File: config.mk
export PLATFORM = asap7
export DESIGN_NAME = tgmux_bbm_ctrl
export DESIGN_NICKNAME = d
export VERILOG_FILES = /design/src/rtl/tgmux_pkg.sv /design/src/rtl/tgmux_delay_cnt.sv /design/src/rtl/tgmux_bbm_ctrl.sv
export SDC_FILE = /design/constraint.sdc
export NUM_CORES = 1
export LEC_CHECK = 0
export BUFFER_PORTS_ARGS = -buffer_cell BUFx4_ASAP7_75t_R
export CAP_MARGIN = 40
export CORE_MARGIN = 1
export CORE_UTILIZATION = 50
export CORNER = WC
export CTS_CLUSTER_DIAMETER = 30
export DETAILED_ROUTE_END_ITERATION = 8
export GPL_TIMING_DRIVEN = 0
export PLACE_DENSITY = 0.84
export SYNTH_ARGS = -nofsm -noshare
export SYNTH_HDL_FRONTEND = slang
export SYNTH_SLANG_ARGS = --single-unit
export TNS_END_PERCENT = 20
File: constraint.sdc
# times in ps, capacitances in fF
create_clock -name CLK -period 530 [get_ports CLK]
set_input_delay 79.5 -clock CLK [delete_from_list [all_inputs] [get_ports CLK]]
set_output_delay 79.5 -clock CLK [all_outputs]
set_load 10 [all_outputs]
File: src/rtl/tgmux_pkg.sv
// Shared types and constants for the transmission-gate break-before-make mux controller.
// Gate polarity lives here so the controller only reasons about "closed" vs "open".
package tgmux_pkg;

    typedef enum logic [1:0] {
        ST_OFF    = 2'd0,
        ST_BREAK  = 2'd1,
        ST_SETTLE = 2'd2,
        ST_ON     = 2'd3
    } tgmux_state_e;

    localparam logic GATE_CLOSED_N = 1'b1;
    localparam logic GATE_CLOSED_P = 1'b0;

    // Delay counter width: large enough to hold the longer of the two delays.
    function automatic int cnt_width(input int dead_cyc, input int settle_cyc);
        int max_v;
        max_v = (dead_cyc > settle_cyc) ? dead_cyc : settle_cyc;
        return $clog2(max_v + 1);
    endfunction

endpackage

File: src/rtl/tgmux_delay_cnt.sv
// Loadable down-counter shared by the BREAK and SETTLE phases.
// It saturates at zero; done is asserted whenever the count is zero.
module tgmux_delay_cnt #(
    parameter int W = 2
) (
    input  logic         clk,
    input  logic         rst,
    input  logic         load,
    input  logic [W-1:0] load_val,
    output logic         done
);

    logic [W-1:0] cnt_r;

    // Load has priority over counting; the count holds at zero instead of wrapping.
    always_ff @(posedge clk) begin
        if (rst) begin
            cnt_r <= {W{1'b0}};
        end else if (load) begin
            cnt_r <= load_val;
        end else if (cnt_r != {W{1'b0}}) begin
            cnt_r <= cnt_r - W'(1);
        end else begin
            cnt_r <= cnt_r;
        end
    end

    assign done = (cnt_r == {W{1'b0}});

endmodule

File: src/rtl/tgmux_bbm_ctrl.sv
// Break-before-make controller for a bank of CMOS transmission gates: one gate closed at a time,
// a dead time with all gates open between channels, and a settle window before SETTLED.
module tgmux_bbm_ctrl
    import tgmux_pkg::*;
#(
    parameter int N_CH       = 4,
    parameter int DEAD_CYC   = 2,
    parameter int SETTLE_CYC = 3,
    parameter int SEL_W      = $clog2(N_CH)
) (
    input  logic             CLK,
    input  logic             RST,
    input  logic             EN,
    input  logic             REQ_VALID,
    input  logic             REQ_OFF,
    input  logic [SEL_W-1:0] REQ_CH,
    output logic             REQ_READY,
    output logic [N_CH-1:0]  CKN,
    output logic [N_CH-1:0]  CKP,
    output logic [SEL_W-1:0] ACTIVE_CH,
    output logic             CH_VALID,
    output logic             SETTLED,
    output logic             ERR
);

    localparam int                CNT_W     = cnt_width(DEAD_CYC, SETTLE_CYC);
    localparam logic [CNT_W-1:0]  DEAD_LD   = CNT_W'(DEAD_CYC - 1);
    localparam logic [CNT_W-1:0]  SETTLE_LD = CNT_W'(SETTLE_CYC - 1);
    localparam logic [SEL_W:0]    N_CH_L    = (SEL_W + 1)'(N_CH);
    localparam logic [N_CH-1:0]   GATE_ONE  = {{(N_CH - 1){1'b0}}, 1'b1};

    tgmux_state_e     state_r;
    logic [N_CH-1:0]  gate_r;
    logic [SEL_W-1:0] active_r;
    logic [SEL_W-1:0] tgt_r;
    logic             tgt_off_r;
    logic             ch_valid_r;
    logic             settled_r;
    logic             err_r;

    logic             ready_s;
    logic             accept_s;
    logic             in_range_s;
    logic             cnt_load_s;
    logic [CNT_W-1:0] cnt_val_s;
    logic             cnt_done_s;

    // Requests are only taken in the two stable states.
    always_comb begin
        ready_s = 1'b0;
        if (!RST && EN && (state_r == ST_OFF || state_r == ST_ON)) begin
            ready_s = 1'b1;
        end else begin
            ready_s = 1'b0;
        end
    end

    assign accept_s   = REQ_VALID && ready_s;
    assign in_range_s = ({1'b0, REQ_CH} < N_CH_L);

    // Arm the delay counter on every transition into BREAK or SETTLE.
    always_comb begin
        cnt_load_s = 1'b0;
        cnt_val_s  = SETTLE_LD;
        case (state_r)
            ST_OFF: begin
                if (accept_s && !REQ_OFF && in_range_s) begin
                    cnt_load_s = 1'b1;
                    cnt_val_s  = SETTLE_LD;
                end else begin
                    cnt_load_s = 1'b0;
                end
            end
            ST_ON: begin
                if (accept_s && (REQ_OFF || (in_range_s && REQ_CH != active_r))) begin
                    cnt_load_s = 1'b1;
                    cnt_val_s  = DEAD_LD;
                end else begin
                    cnt_load_s = 1'b0;
                end
            end
            ST_BREAK: begin
                if (EN && cnt_done_s && !tgt_off_r) begin
                    cnt_load_s = 1'b1;
                    cnt_val_s  = SETTLE_LD;
                end else begin
                    cnt_load_s = 1'b0;
                end
            end
            default: begin
                cnt_load_s = 1'b0;
            end
        endcase
    end

    tgmux_delay_cnt #(
        .W (CNT_W)
    ) u_delay_cnt (
        .clk      (CLK),
        .rst      (RST),
        .load     (cnt_load_s),
        .load_val (cnt_val_s),
        .done     (cnt_done_s)
    );

    // Sequencer: reset, then enable-drop, then the per-state behaviour.
    always_ff @(posedge CLK) begin
        if (RST) begin
            state_r    <= ST_OFF;
            gate_r     <= {N_CH{1'b0}};
            active_r   <= {SEL_W{1'b0}};
            tgt_r      <= {SEL_W{1'b0}};
            tgt_off_r  <= 1'b0;
            ch_valid_r <= 1'b0;
            settled_r  <= 1'b0;
            err_r      <= 1'b0;
        end else if (!EN) begin
            state_r    <= ST_OFF;
            gate_r     <= {N_CH{1'b0}};
            tgt_off_r  <= 1'b0;
            ch_valid_r <= 1'b0;
            settled_r  <= 1'b0;
            err_r      <= 1'b0;
        end else begin
            err_r <= 1'b0;
            case (state_r)
                ST_OFF: begin
                    if (accept_s && !REQ_OFF) begin
                        if (in_range_s) begin
                            state_r    <= ST_SETTLE;
                            gate_r     <= GATE_ONE << REQ_CH;
                            active_r   <= REQ_CH;
                            ch_valid_r <= 1'b1;
                        end else begin
                            err_r <= 1'b1;
                        end
                    end
                end
                ST_ON: begin
                    if (accept_s) begin
                        if (REQ_OFF) begin
                            state_r    <= ST_BREAK;
                            gate_r     <= {N_CH{1'b0}};
                            tgt_off_r  <= 1'b1;
                            ch_valid_r <= 1'b0;
                            settled_r  <= 1'b0;
                        end else if (!in_range_s) begin
                            err_r <= 1'b1;
                        end else if (REQ_CH != active_r) begin
                            state_r    <= ST_BREAK;
                            gate_r     <= {N_CH{1'b0}};
                            tgt_r      <= REQ_CH;
                            tgt_off_r  <= 1'b0;
                            ch_valid_r <= 1'b0;
                            settled_r  <= 1'b0;
                        end
                    end
                end
                ST_BREAK: begin
                    if (cnt_done_s) begin
                        if (tgt_off_r) begin
                            state_r <= ST_OFF;
                        end else begin
                            state_r    <= ST_SETTLE;
                            gate_r     <= GATE_ONE << tgt_r;
                            active_r   <= tgt_r;
                            ch_valid_r <= 1'b1;
                        end
                    end
                end
                ST_SETTLE: begin
                    if (cnt_done_s) begin
                        state_r   <= ST_ON;
                        settled_r <= 1'b1;
                    end
                end
                default: begin
                    state_r    <= ST_OFF;
                    gate_r     <= {N_CH{1'b0}};
                    ch_valid_r <= 1'b0;
                    settled_r  <= 1'b0;
                end
            endcase
        end
    end

    // Both gate rails derive from one closed-mask register, so they can never disagree.
    always_comb begin
        CKN = {N_CH{~GATE_CLOSED_N}};
        CKP = {N_CH{~GATE_CLOSED_P}};
        for (int i = 0; i < N_CH; i++) begin
            CKN[i] = gate_r[i] ? GATE_CLOSED_N : ~GATE_CLOSED_N;
            CKP[i] = gate_r[i] ? GATE_CLOSED_P : ~GATE_CLOSED_P;
        end
    end

    assign REQ_READY = ready_s;
    assign ACTIVE_CH = active_r;
    assign CH_VALID  = ch_valid_r;
    assign SETTLED   = settled_r;
    assign ERR       = err_r;

endmodule

==> results.sh, run 1 <==
export IMPL_seq_area_frac_synth_pct=33.6
export IMPL_path_buf_inv=3
export IMPL_yosys_register_bits=15
export IMPL_async_flop_share_pct=0
export IMPL_critical_path_arrival_ps=352
export IMPL_die_area_um2=50.5
export IMPL_period_minus_slack_ps=432
export IMPL_synth_common_cells="DFFHQNx1 (15), INVx1 (15), NAND2x1 (10)"
export IMPL_coreArea_um2=24.7
export IMPL_track_usage_pct=6.22
export IMPL_vias=1002
export IMPL_root_buffer="BUFx2"
export IMPL_drt_m2_wl_um=91
export IMPL_clock_latency_ps=65
export IMPL_route_detailed_drc=0
export IMPL_clockBufferDepth=2
export IMPL_grt_max_degree=11
export IMPL_placedInstanceArea_um2=16.0
export IMPL_drt_pre_antenna_iters=3
export IMPL_timing_setup_tns_ps=0
export IMPL_globalplace_congestion=0.484
export IMPL_numCtsBuffers=3
export IMPL_routed_wl_m4_um=19
export IMPL_hold_class="input port to flip-flop"
export IMPL_crit_chain="BUFx6f, INVx1, NAND2x1, AND3x1, BUFx4"
export IMPL_worst_slew_pin_slew_ps=88.4
export IMPL_ant_nets=0
export IMPL_cts_sinks=15
export IMPL_r2r_start="state_r[1]"
export IMPL_vdd_ir_drop_max_mv=1.88
export IMPL_fmaxAchievable_mhz=2320
export IMPL_die_y_um=7.11
export IMPL_critPathKind="flip-flop to primary output"
export IMPL_fin_area_um2=16.4
export IMPL_wl_per_cell_um=1.43
export IMPL_whs_path_depth=3
export IMPL_crit_required_ps=451
export IMPL_synthToLayoutAreaGrowth_pct=26.2
export IMPL_yosys_warnings=1
export IMPL_ys_flop_type="DFFHQNx1"
export IMPL_reg2regPathDepth=7
export IMPL_rows=18
export IMPL_hold_viol=0
export IMPL_slowest_delay_ps=89
export IMPL_fillers=155
export IMPL_diodes=0
export IMPL_synthesis_nets=113
export IMPL_hold_end="u_delay_cnt.cnt_r[0]"
export IMPL_setup_violations=0
export IMPL_cts_max_level=1
export IMPL_cts_resized=0
export IMPL_start_util_pct=52.8
export IMPL_post_route_util_pct=66.7
export IMPL_yosysTopAreaCell="DFFHQNx1"
export IMPL_leakage_nw=244
export IMPL_skew_ps=5.16
export IMPL_ys_types=29
export IMPL_end_kind="primary output"
export IMPL_layout_nets=137
export IMPL_rsz0062_at_grt="false"
export IMPL_cp_max_fo=9
export IMPL_cts_tree="done"
export IMPL_num_io_pins=21
export IMPL_dp_hpwl_um=185
export IMPL_min_period_over_period_pct=81.4
export IMPL_max_slew_margin_rel_pct=72.4
export IMPL_postSynthCellCount=106
export IMPL_cts_clk_slew_worst_paths_ps=44
export IMPL_die_w_um=7.11
export IMPL_critPathSlowestCell="DFFHQNx1"
export IMPL_avgSynthCellArea_um2=0.123
export IMPL_portBuffers=19
export IMPL_cp_top_family="buffers and inverters"
export IMPL_grt_pass1_vias=950
export IMPL_grt_pass1_wl_um=412
export IMPL_drtIter0Drc=17
export IMPL_drive_above_1_share_pct=44.2
export IMPL_hold_start="RST"
export IMPL_pre_cts_slack_ps=141
export IMPL_totalWireLength_um=236
export IMPL_regToRegSetupSlack_ps=156
export IMPL_gr_total_overflow=0
export IMPL_syn_area_um2=13.0
export IMPL_yosysTopAreaCellShare_pct=33.6
export IMPL_m3_length_um=114
export IMPL_drv_cap=0
export IMPL_vias_per_cell=6.07
export IMPL_power_density_nw_per_um2=3550
export IMPL_startpoint_type="flip-flop"
export IMPL_cts_setup_buffers=0
export IMPL_cts_hold_buf=0
export IMPL_setup_slack_ps=98.3
export IMPL_status="finished clean"
export IMPL_reg2reg_to="gate_r[3]"
export IMPL_ys_top_cells_by_area="DFFHQNx1 (34%), OA211x2 (8.1%), NAND2x1 (6.7%), INVx1 (5.0%), NOR2x1 (4.7%)"
export IMPL_cp_startpoint="state_r[1]"
export IMPL_finalMaxSlewViolations=0
## cell type report
cell class	count	area, µm²	share of cell area, %
Timing Repair Buffer	19	1.94	11.8
Inverter	16	0.714	4.34
Tie cell	1	0.0437	0.266
Buffer	10	1.01	6.12
Clock buffer	4	0.423	2.57
Multi-Input combinational cell	64	6.90	41.9
Sequential cell	15	4.37	26.6
Tap cell	36	1.05	6.38
## metrics by stage
stage | std cells | power, mW | hold slack, ps
2_1_floorplan | 106 | 0.0369 | 83.5
3_3_place_gp | 161 | 0.0399 | 88.2
3_5_place_dp | 161 | 0.0400 | 88.7
4_1_cts | 165 | 0.0586 | 52.0
5_1_grt | 165 | 0.0597 | 54.0
6_report | 165 | 0.0583 | 51.9
## how the worst max path moves through the flow
| stage | cells past startpoint | slack (ps) | end |
|---|---|---|---|
| floorplan | 4 | 136 | gate_r[1] |
| global placement | 7 | 145 | gate_r[3] |
| detailed placement | 7 | 141 | gate_r[1] |
| CTS | 5 | 96 | REQ_READY |
| global route | 5 | 83 | REQ_READY |
| finish | 5 | 98 | REQ_READY |
## cells in the final DEF, fill, tap and decap left out, drive strengths merged, types with 2 or more instances in the layout
| cell | Yosys | final |
|---|---|---|
| OA21 | 5 | 5 |
| BUF | 10 | 33 |
| OR3 | 3 | 3 |
| AND4 | 2 | 2 |
| AND5 | 2 | 2 |
| NAND3 | 2 | 2 |
| OA211 | 9 | 9 |
| AND3 | 3 | 3 |
| AND2 | 2 | 2 |
| NOR2 | 7 | 7 |
| NAND2 | 12 | 12 |
| XOR2 | 2 | 2 |
| DFFHQN | 15 | 15 |
| INV | 16 | 16 |
| OR4 | 3 | 3 |
| AO33 | 2 | 2 |
| AO21 | 7 | 7 |
## per-layer routing
layer  track usage [%]  share of wire, %  vias up
M1                   -                 -      400
M2                13.5                39      532
M3                12.3                48       55
M4                2.00               8.1       15
M5                2.39               4.2        0
M6                   0                 0        0
M7                   0                 0        -
## power by group
group | leakage, nW | internal, mW | total, mW | switching [mW]
Combinational | 199 | 0.00473 | 0.0115 | 0.00655
Sequential | 38.0 | 0.0269 | 0.0274 | 0.000426
Clock | 7.07 | 0.0107 | 0.0195 | 0.00873
Total | 244 | 0.0424 | 0.0583 | 0.0157
## logic make-up (layout without fill, tap and decap cells)
| family | after synthesis | in the layout | share of synthesized area [%] |
|---|---|---|---|
| simple gates | 36 | 36 | 27.4 |
| compound gates | 26 | 26 | 22.8 |
| buf+inv | 26 | 49 | 13.2 |
| flops | 15 | 15 | 33.6 |
| xor+xnor | 2 | 2 | 2.68 |
| other cells | 1 | 1 | 0.336 |
## worst reg2reg max path: cells and delay by family, from the launching register on
kind	cells	stage delay [ps]
buf+inv	2	63
compound gates	3	128
flops	1	89
simple gates	2	83
## flip-flops by register name, indices dropped and copies added, names as in the netlist
register,cells
ACTIVE_CH,2
CH_VALID,1
SETTLED,1
gate_r,4
state_r,2
tgt_off_r,1
tgt_r,2
u_delay_cnt.cnt_r,2
Power figures use the tool's default switching activity.
==> run 2: changes to the inputs <==
- ABC_AREA: not set -> 1
- PLACE_DENSITY: 0.84 -> 0.83
- clock period: 530 -> 440 ps (I/O delays scaled with it)
==> run 2 against run 1 <==
Compared with the run above:
- power rose by 11%
- count of clock-buffer cells in the layout unchanged
- worst setup slack got worse by 69 ps
- critical path type unchanged
==> results.sh, run 2 <==
export IMPL_numCtsBuffers=3
export IMPL_wl_per_cell_um=1.31
export IMPL_skew_ps=4.62
export IMPL_portBuffers=19
export IMPL_finalPower_mw=0.0645
export IMPL_ant_nets=0
export IMPL_hold_start="RST"
export IMPL_largest_register_ffs=4
export IMPL_cts_setup_buffers=0
export IMPL_synth_most_common_cell="INVx1"
export IMPL_period_minus_slack_ps=411
export IMPL_track_usage_pct=5.96
export IMPL_cts_resized=0
export IMPL_async_flop_share_pct=0
export IMPL_critical_path_arrival_ps=345
export IMPL_drtIter0Drc=25
export IMPL_path_buf_inv=2
export IMPL_cp_startpoint="state_r[0]"
export IMPL_layout_nets=157
export IMPL_start_util_pct=52.5
export IMPL_ys_top_cells_by_area="DFFHQNx1 (28%), OAI21x1 (10%), AOI21x1 (8.9%), NAND3x1 (7.1%), NOR2x1 (6.7%)"
export IMPL_timing_setup_tns_ps=0
export IMPL_diodes=0
export IMPL_cts_max_level=1
export IMPL_setup_violations=0
export IMPL_vias_per_cell=5.42
export IMPL_dp_hpwl_um=212
export IMPL_hold_viol=0
export IMPL_grt_max_degree=11
export IMPL_coreArea_um2=30.0
export IMPL_synthToLayoutAreaGrowth_pct=21.5
export IMPL_yosys_warnings=1
export IMPL_drv_cap=0
export IMPL_grt_most_used_layer="M3"
export IMPL_m4_usage_pct=2.19
export IMPL_mostFrequentLayoutCell="INVx1"
export IMPL_critPathKind="flip-flop to primary output"
export IMPL_status="finished clean"
export IMPL_ys_flop_type="DFFHQNx1"
export IMPL_fillers=176
export IMPL_crit_required_ps=374
export IMPL_vias=1024
export IMPL_rsz0062_at_grt="false"
export IMPL_grt_pass1_vias=1034
export IMPL_grt_pass1_wl_um=445
export IMPL_cp_max_fo=7
export IMPL_yosysTopAreaCell="DFFHQNx1"
export IMPL_crit_chain="BUFx5, XOR2x2, NOR2x1, BUFx4"
export IMPL_root_buffer="BUFx2"
export IMPL_yosys_register_bits=15
export IMPL_totalWireLength_um=248
export IMPL_ys_types=27
export IMPL_cts_hold_buf=0
export IMPL_gr_total_overflow=0
export IMPL_max_slew_margin_rel_pct=64.2
export IMPL_postSynthCellCount=126
export IMPL_leakage_nw=241
export IMPL_die_w_um=7.62
export IMPL_syn_area_um2=15.8
export IMPL_top_register="gate_r"
export IMPL_rows=20
export IMPL_cts_tree="done"
export IMPL_worst_slew_pin_slew_ps=115
export IMPL_clock_latency_ps=64
export IMPL_die_area_um2=58.0
export IMPL_fmaxAchievable_mhz=2430
export IMPL_finalMaxSlewViolations=0
export IMPL_clockBufferDepth=2
export IMPL_power_density_nw_per_um2=3370
export IMPL_critPathSlowestCell="DFFHQNx1"
export IMPL_vdd_ir_drop_max_mv=2.04
export IMPL_num_io_pins=21
export IMPL_m2_usage_pct=11.7
export IMPL_final_cell_mix="INVx1 (21), BUFx4 (19), DFFHQNx1 (15), OAI21x1 (14)"
export IMPL_r2r_start="state_r[1]"
export IMPL_slowest_delay_ps=80
export IMPL_min_period_over_period_pct=93.3
export IMPL_drt_pre_antenna_iters=2
export IMPL_cts_sinks=15
export IMPL_end_kind="primary output"
export IMPL_globalplace_congestion=0.482
export IMPL_avgSynthCellArea_um2=0.125
export IMPL_synthesis_nets=133
export IMPL_whs_ps=21.4
export IMPL_route_detailed_drc=0
export IMPL_die_y_um=7.62
export IMPL_hold_class="input port to flip-flop"
export IMPL_grtUsagem3_pct=13.1
export IMPL_seq_area_frac_synth_pct=27.7
export IMPL_drive_above_1_share_pct=32.9
export IMPL_cp_top_family="buffers and inverters"
export IMPL_startpoint_type="flip-flop"
export IMPL_yosysTopAreaCellShare_pct=27.7
export IMPL_synth_common_cells="INVx1 (21), DFFHQNx1 (15), OAI21x1 (14)"
export IMPL_cts_clk_slew_worst_paths_ps=42
## run 2: routing by layer
layer / wire, µm / vias to the layer above
M7: 0 / -
M6: 0 / 0
M5: 8 / 0
M4: 18 / 11
M3: 128 / 36
M2: 91 / 533
M1: - / 444
## run 2: through the flow
step                      util, %  instances  worst slack, ps  cell area, µm²
after floorplan                 -        126             37.1            15.8
after global placement       62.9        185             31.3            18.9
after detailed placement     62.9        185             25.7            18.9
after CTS                    63.8        189             29.1            19.2
after global routing         63.8        189             18.9            19.2
final                        63.8        189             29.3            19.2
## run 2: worst paths after layout
check / endpoint / slack, ps / cells after the start
worst max-delay path: REQ_READY / 29 / 4
worst max register to register: gate_r[2] / 58 / 10
worst min-delay path: u_delay_cnt.cnt_r[0] / 21 / 2
worst min register to register: CH_VALID / 77 / 1
## run 2: cell type report
class,instances,area (µm²),share of cell area [%]
inverters,24,1.15,6.01
repair buffers,19,1.94,10.1
plain buffers,3,0.277,1.44
well taps,40,1.17,6.08
flip-flops and latches,15,4.37,22.8
clock buffers,4,0.292,1.52
multi-input cells,83,9.93,51.8
tie cells,1,0.0437,0.228
## run 2: where the power goes
| group | switching (mW) | internal [mW] |
|---|---|---|
| logic | 0.00917 | 0.00518 |
| registers | 0.000384 | 0.0322 |
| clock network | 0.0102 | 0.00718 |
| total | 0.0198 | 0.0445 |
## run 2: logic make-up after synthesis
family	share of synthesized area, %
compound gates	24.3
xor+xnor	6.10
buf+inv	9.06
flops	27.7
other cells	0.277
simple gates	32.5
==> run 3: changes to the inputs <==
- SETUP_SLACK_MARGIN: not set -> 30.0
==> run 3 against run 2 <==
Compared with the run above:
- hold slack unchanged
- die area did not move
- critical endpoint unchanged
- critical path type unchanged
- sequential power is essentially flat
- global-route usage stayed put
- largest cell class unchanged
- critical path depth stayed put
- count of clock-buffer cells in the layout unchanged
- flip-flop and latch count did not move
- power about the same
- clock power about the same
==> results.sh, run 3 (synthesis results as in run 2) <==
export IMPL_status="finished clean"
export IMPL_min_period_over_period_pct=90.4
export IMPL_rsz0062_at_grt="false"
export IMPL_hold_viol=0
export IMPL_setup_violations=0
export IMPL_end_kind="primary output"
export IMPL_hold_class="input port to flip-flop"
export IMPL_cts_setup_buffers=0
export IMPL_cts_max_level=1
export IMPL_crit_required_ps=374
export IMPL_grt_pass1_vias=1034
export IMPL_vias_per_cell=5.42
export IMPL_cp_max_fo=7
export IMPL_m2_usage_pct=11.7
export IMPL_fin_area_um2=19.2
export IMPL_cts_sinks=15
export IMPL_mostFrequentLayoutCell="INVx1"
export IMPL_final_cell_mix="INVx1 (21), BUFx4 (18), DFFHQNx1 (15), OAI21x1 (14)"
export IMPL_m4_usage_pct=2.19
export IMPL_layout_nets=157
export IMPL_root_buffer="BUFx2"
export IMPL_start_util_pct=52.5
export IMPL_drt_pre_antenna_iters=2
export IMPL_r2r_start="state_r[1]"
export IMPL_track_usage_pct=5.96
export IMPL_drv_cap=0
export IMPL_fillers=175
export IMPL_globalplace_congestion=0.482
export IMPL_pwr_share_clk_pct=26.9
export IMPL_period_minus_slack_ps=398
export IMPL_wl_per_cell_um=1.31
export IMPL_timing_setup_tns_ps=0
export IMPL_vias=1024
export IMPL_critical_path_arrival_ps=332
export IMPL_startpoint_type="flip-flop"
export IMPL_cts_clk_slew_worst_paths_ps=42
export IMPL_critPathKind="flip-flop to primary output"
export IMPL_drtIter0Drc=25
export IMPL_die_y_um=7.62
export IMPL_placedInstanceArea_um2=18.9
export IMPL_diodes=0
export IMPL_clock_latency_ps=64
export IMPL_power_frac_seq_pct=50.5
export IMPL_route_detailed_drc=0
export IMPL_largest_register_ffs=4
export IMPL_vdd_ir_drop_max_mv=2.04
export IMPL_cp_startpoint="state_r[0]"
export IMPL_leakage_nw=241
export IMPL_internal_power_mw=0.0445
export IMPL_cts_tree="done"
export IMPL_clockBufferDepth=2
export IMPL_die_w_um=7.62
export IMPL_num_io_pins=21
export IMPL_p_sw_mw=0.0198
export IMPL_skew_ps=4.62
export IMPL_worst_slew_pin_slew_ps=115
export IMPL_max_slew_margin_rel_pct=64.2
export IMPL_coreArea_um2=30.0
export IMPL_grt_max_degree=11
export IMPL_reg2reg_to="gate_r[2]"
export IMPL_numCtsBuffers=3
export IMPL_drive_above_1_share_pct=32.9
export IMPL_power_density_nw_per_um2=3360
export IMPL_grtUsagem3_pct=13.1
export IMPL_regToRegSetupSlack_ps=58
export IMPL_p_sw_share_pct=30.6
export IMPL_ant_nets=0
export IMPL_synthToLayoutAreaGrowth_pct=21.6
export IMPL_combPwrFrac_pct=22.6
export IMPL_dp_hpwl_um=212
export IMPL_grt_pass1_wl_um=445
export IMPL_finalMaxSlewViolations=0
export IMPL_grt_most_used_layer="M3"
export IMPL_top_register="gate_r"
export IMPL_portBuffers=19
export IMPL_fmaxAchievable_mhz=2510
export IMPL_die_area_um2=58.0
export IMPL_reg2regPathDepth=10
export IMPL_totalWireLength_um=248
export IMPL_rows=20
export IMPL_gr_total_overflow=0
export IMPL_endpoint="REQ_READY"
## run 3: cell types whose count changed in the layout (fill, tap and decap cells not counted)
cell	before	now
BUFx4	19	18
BUFx4f	0	1
## run 3: area by class of cell
cell class | count | area (µm²) | area share (%)
Multi-Input combinational cell | 83 | 9.93 | 51.7
Sequential cell | 15 | 4.37 | 22.8
Timing Repair Buffer | 19 | 1.95 | 10.2
Tap cell | 40 | 1.17 | 6.08
Inverter | 24 | 1.15 | 6.00
Clock buffer | 4 | 0.292 | 1.52
Buffer | 3 | 0.277 | 1.44
Tie cell | 1 | 0.0437 | 0.228
## run 3: worst min path at each step
stage,startpoint,endpoint,slack (ps),cells after the start
after global placement,CH_VALID,CH_VALID,78,1
after CTS,RST,u_delay_cnt.cnt_r[0],21,2
after detailed placement,CH_VALID,CH_VALID,79,1
after global routing,RST,u_delay_cnt.cnt_r[0],20,2
final,RST,u_delay_cnt.cnt_r[0],21,2
after floorplan,RST,u_delay_cnt.cnt_r[0],57,1
## run 3: critical path, cell delays in order, from the launching register on
cell,delay [ps]
DFFHQNx1,80
BUFx5,47
XOR2x2,60
NOR2x1,27
BUFx4f,52
## run 3: layer usage
layer,routed length [µm],up-vias
M4,18,11
M5,8,0
M3,128,36
M7,0,-
M2,91,533
M1,-,444
M6,0,0
## run 3: power groups by stage
stage / combinational, mW / clock (mW) / sequential, mW
after floorplan: 0.0108 / 0 / 0.0341
after global placement: 0.0144 / 0 / 0.0339
after detailed placement: 0.0146 / 0 / 0.0340
after CTS: 0.0147 / 0.0176 / 0.0326
after global routing: 0.0152 / 0.0182 / 0.0326
final: 0.0146 / 0.0174 / 0.0326
## run 3: through the flow
step | util (%) | instances | hold slack, ps | worst slack, ps | power (mW)
final | 63.9 | 189 | 21.4 | 42.2 | 0.0646
after global routing | 63.9 | 189 | 19.6 | 32.1 | 0.0660
after CTS | 63.9 | 189 | 20.6 | 42.1 | 0.0649
after detailed placement | 62.9 | 185 | 78.6 | 25.7 | 0.0486
after global placement | 62.9 | 185 | 77.9 | 31.3 | 0.0484
after floorplan | - | 126 | 57.3 | 37.1 | 0.0450
## run 3: timing repair
| item | in CTS | in global routing |
|---|---|---|
| hold buffers | 0 | 0 |
| setup endpoints to repair | 1 | 0 |
| gates resized for setup | 1 | 0 |
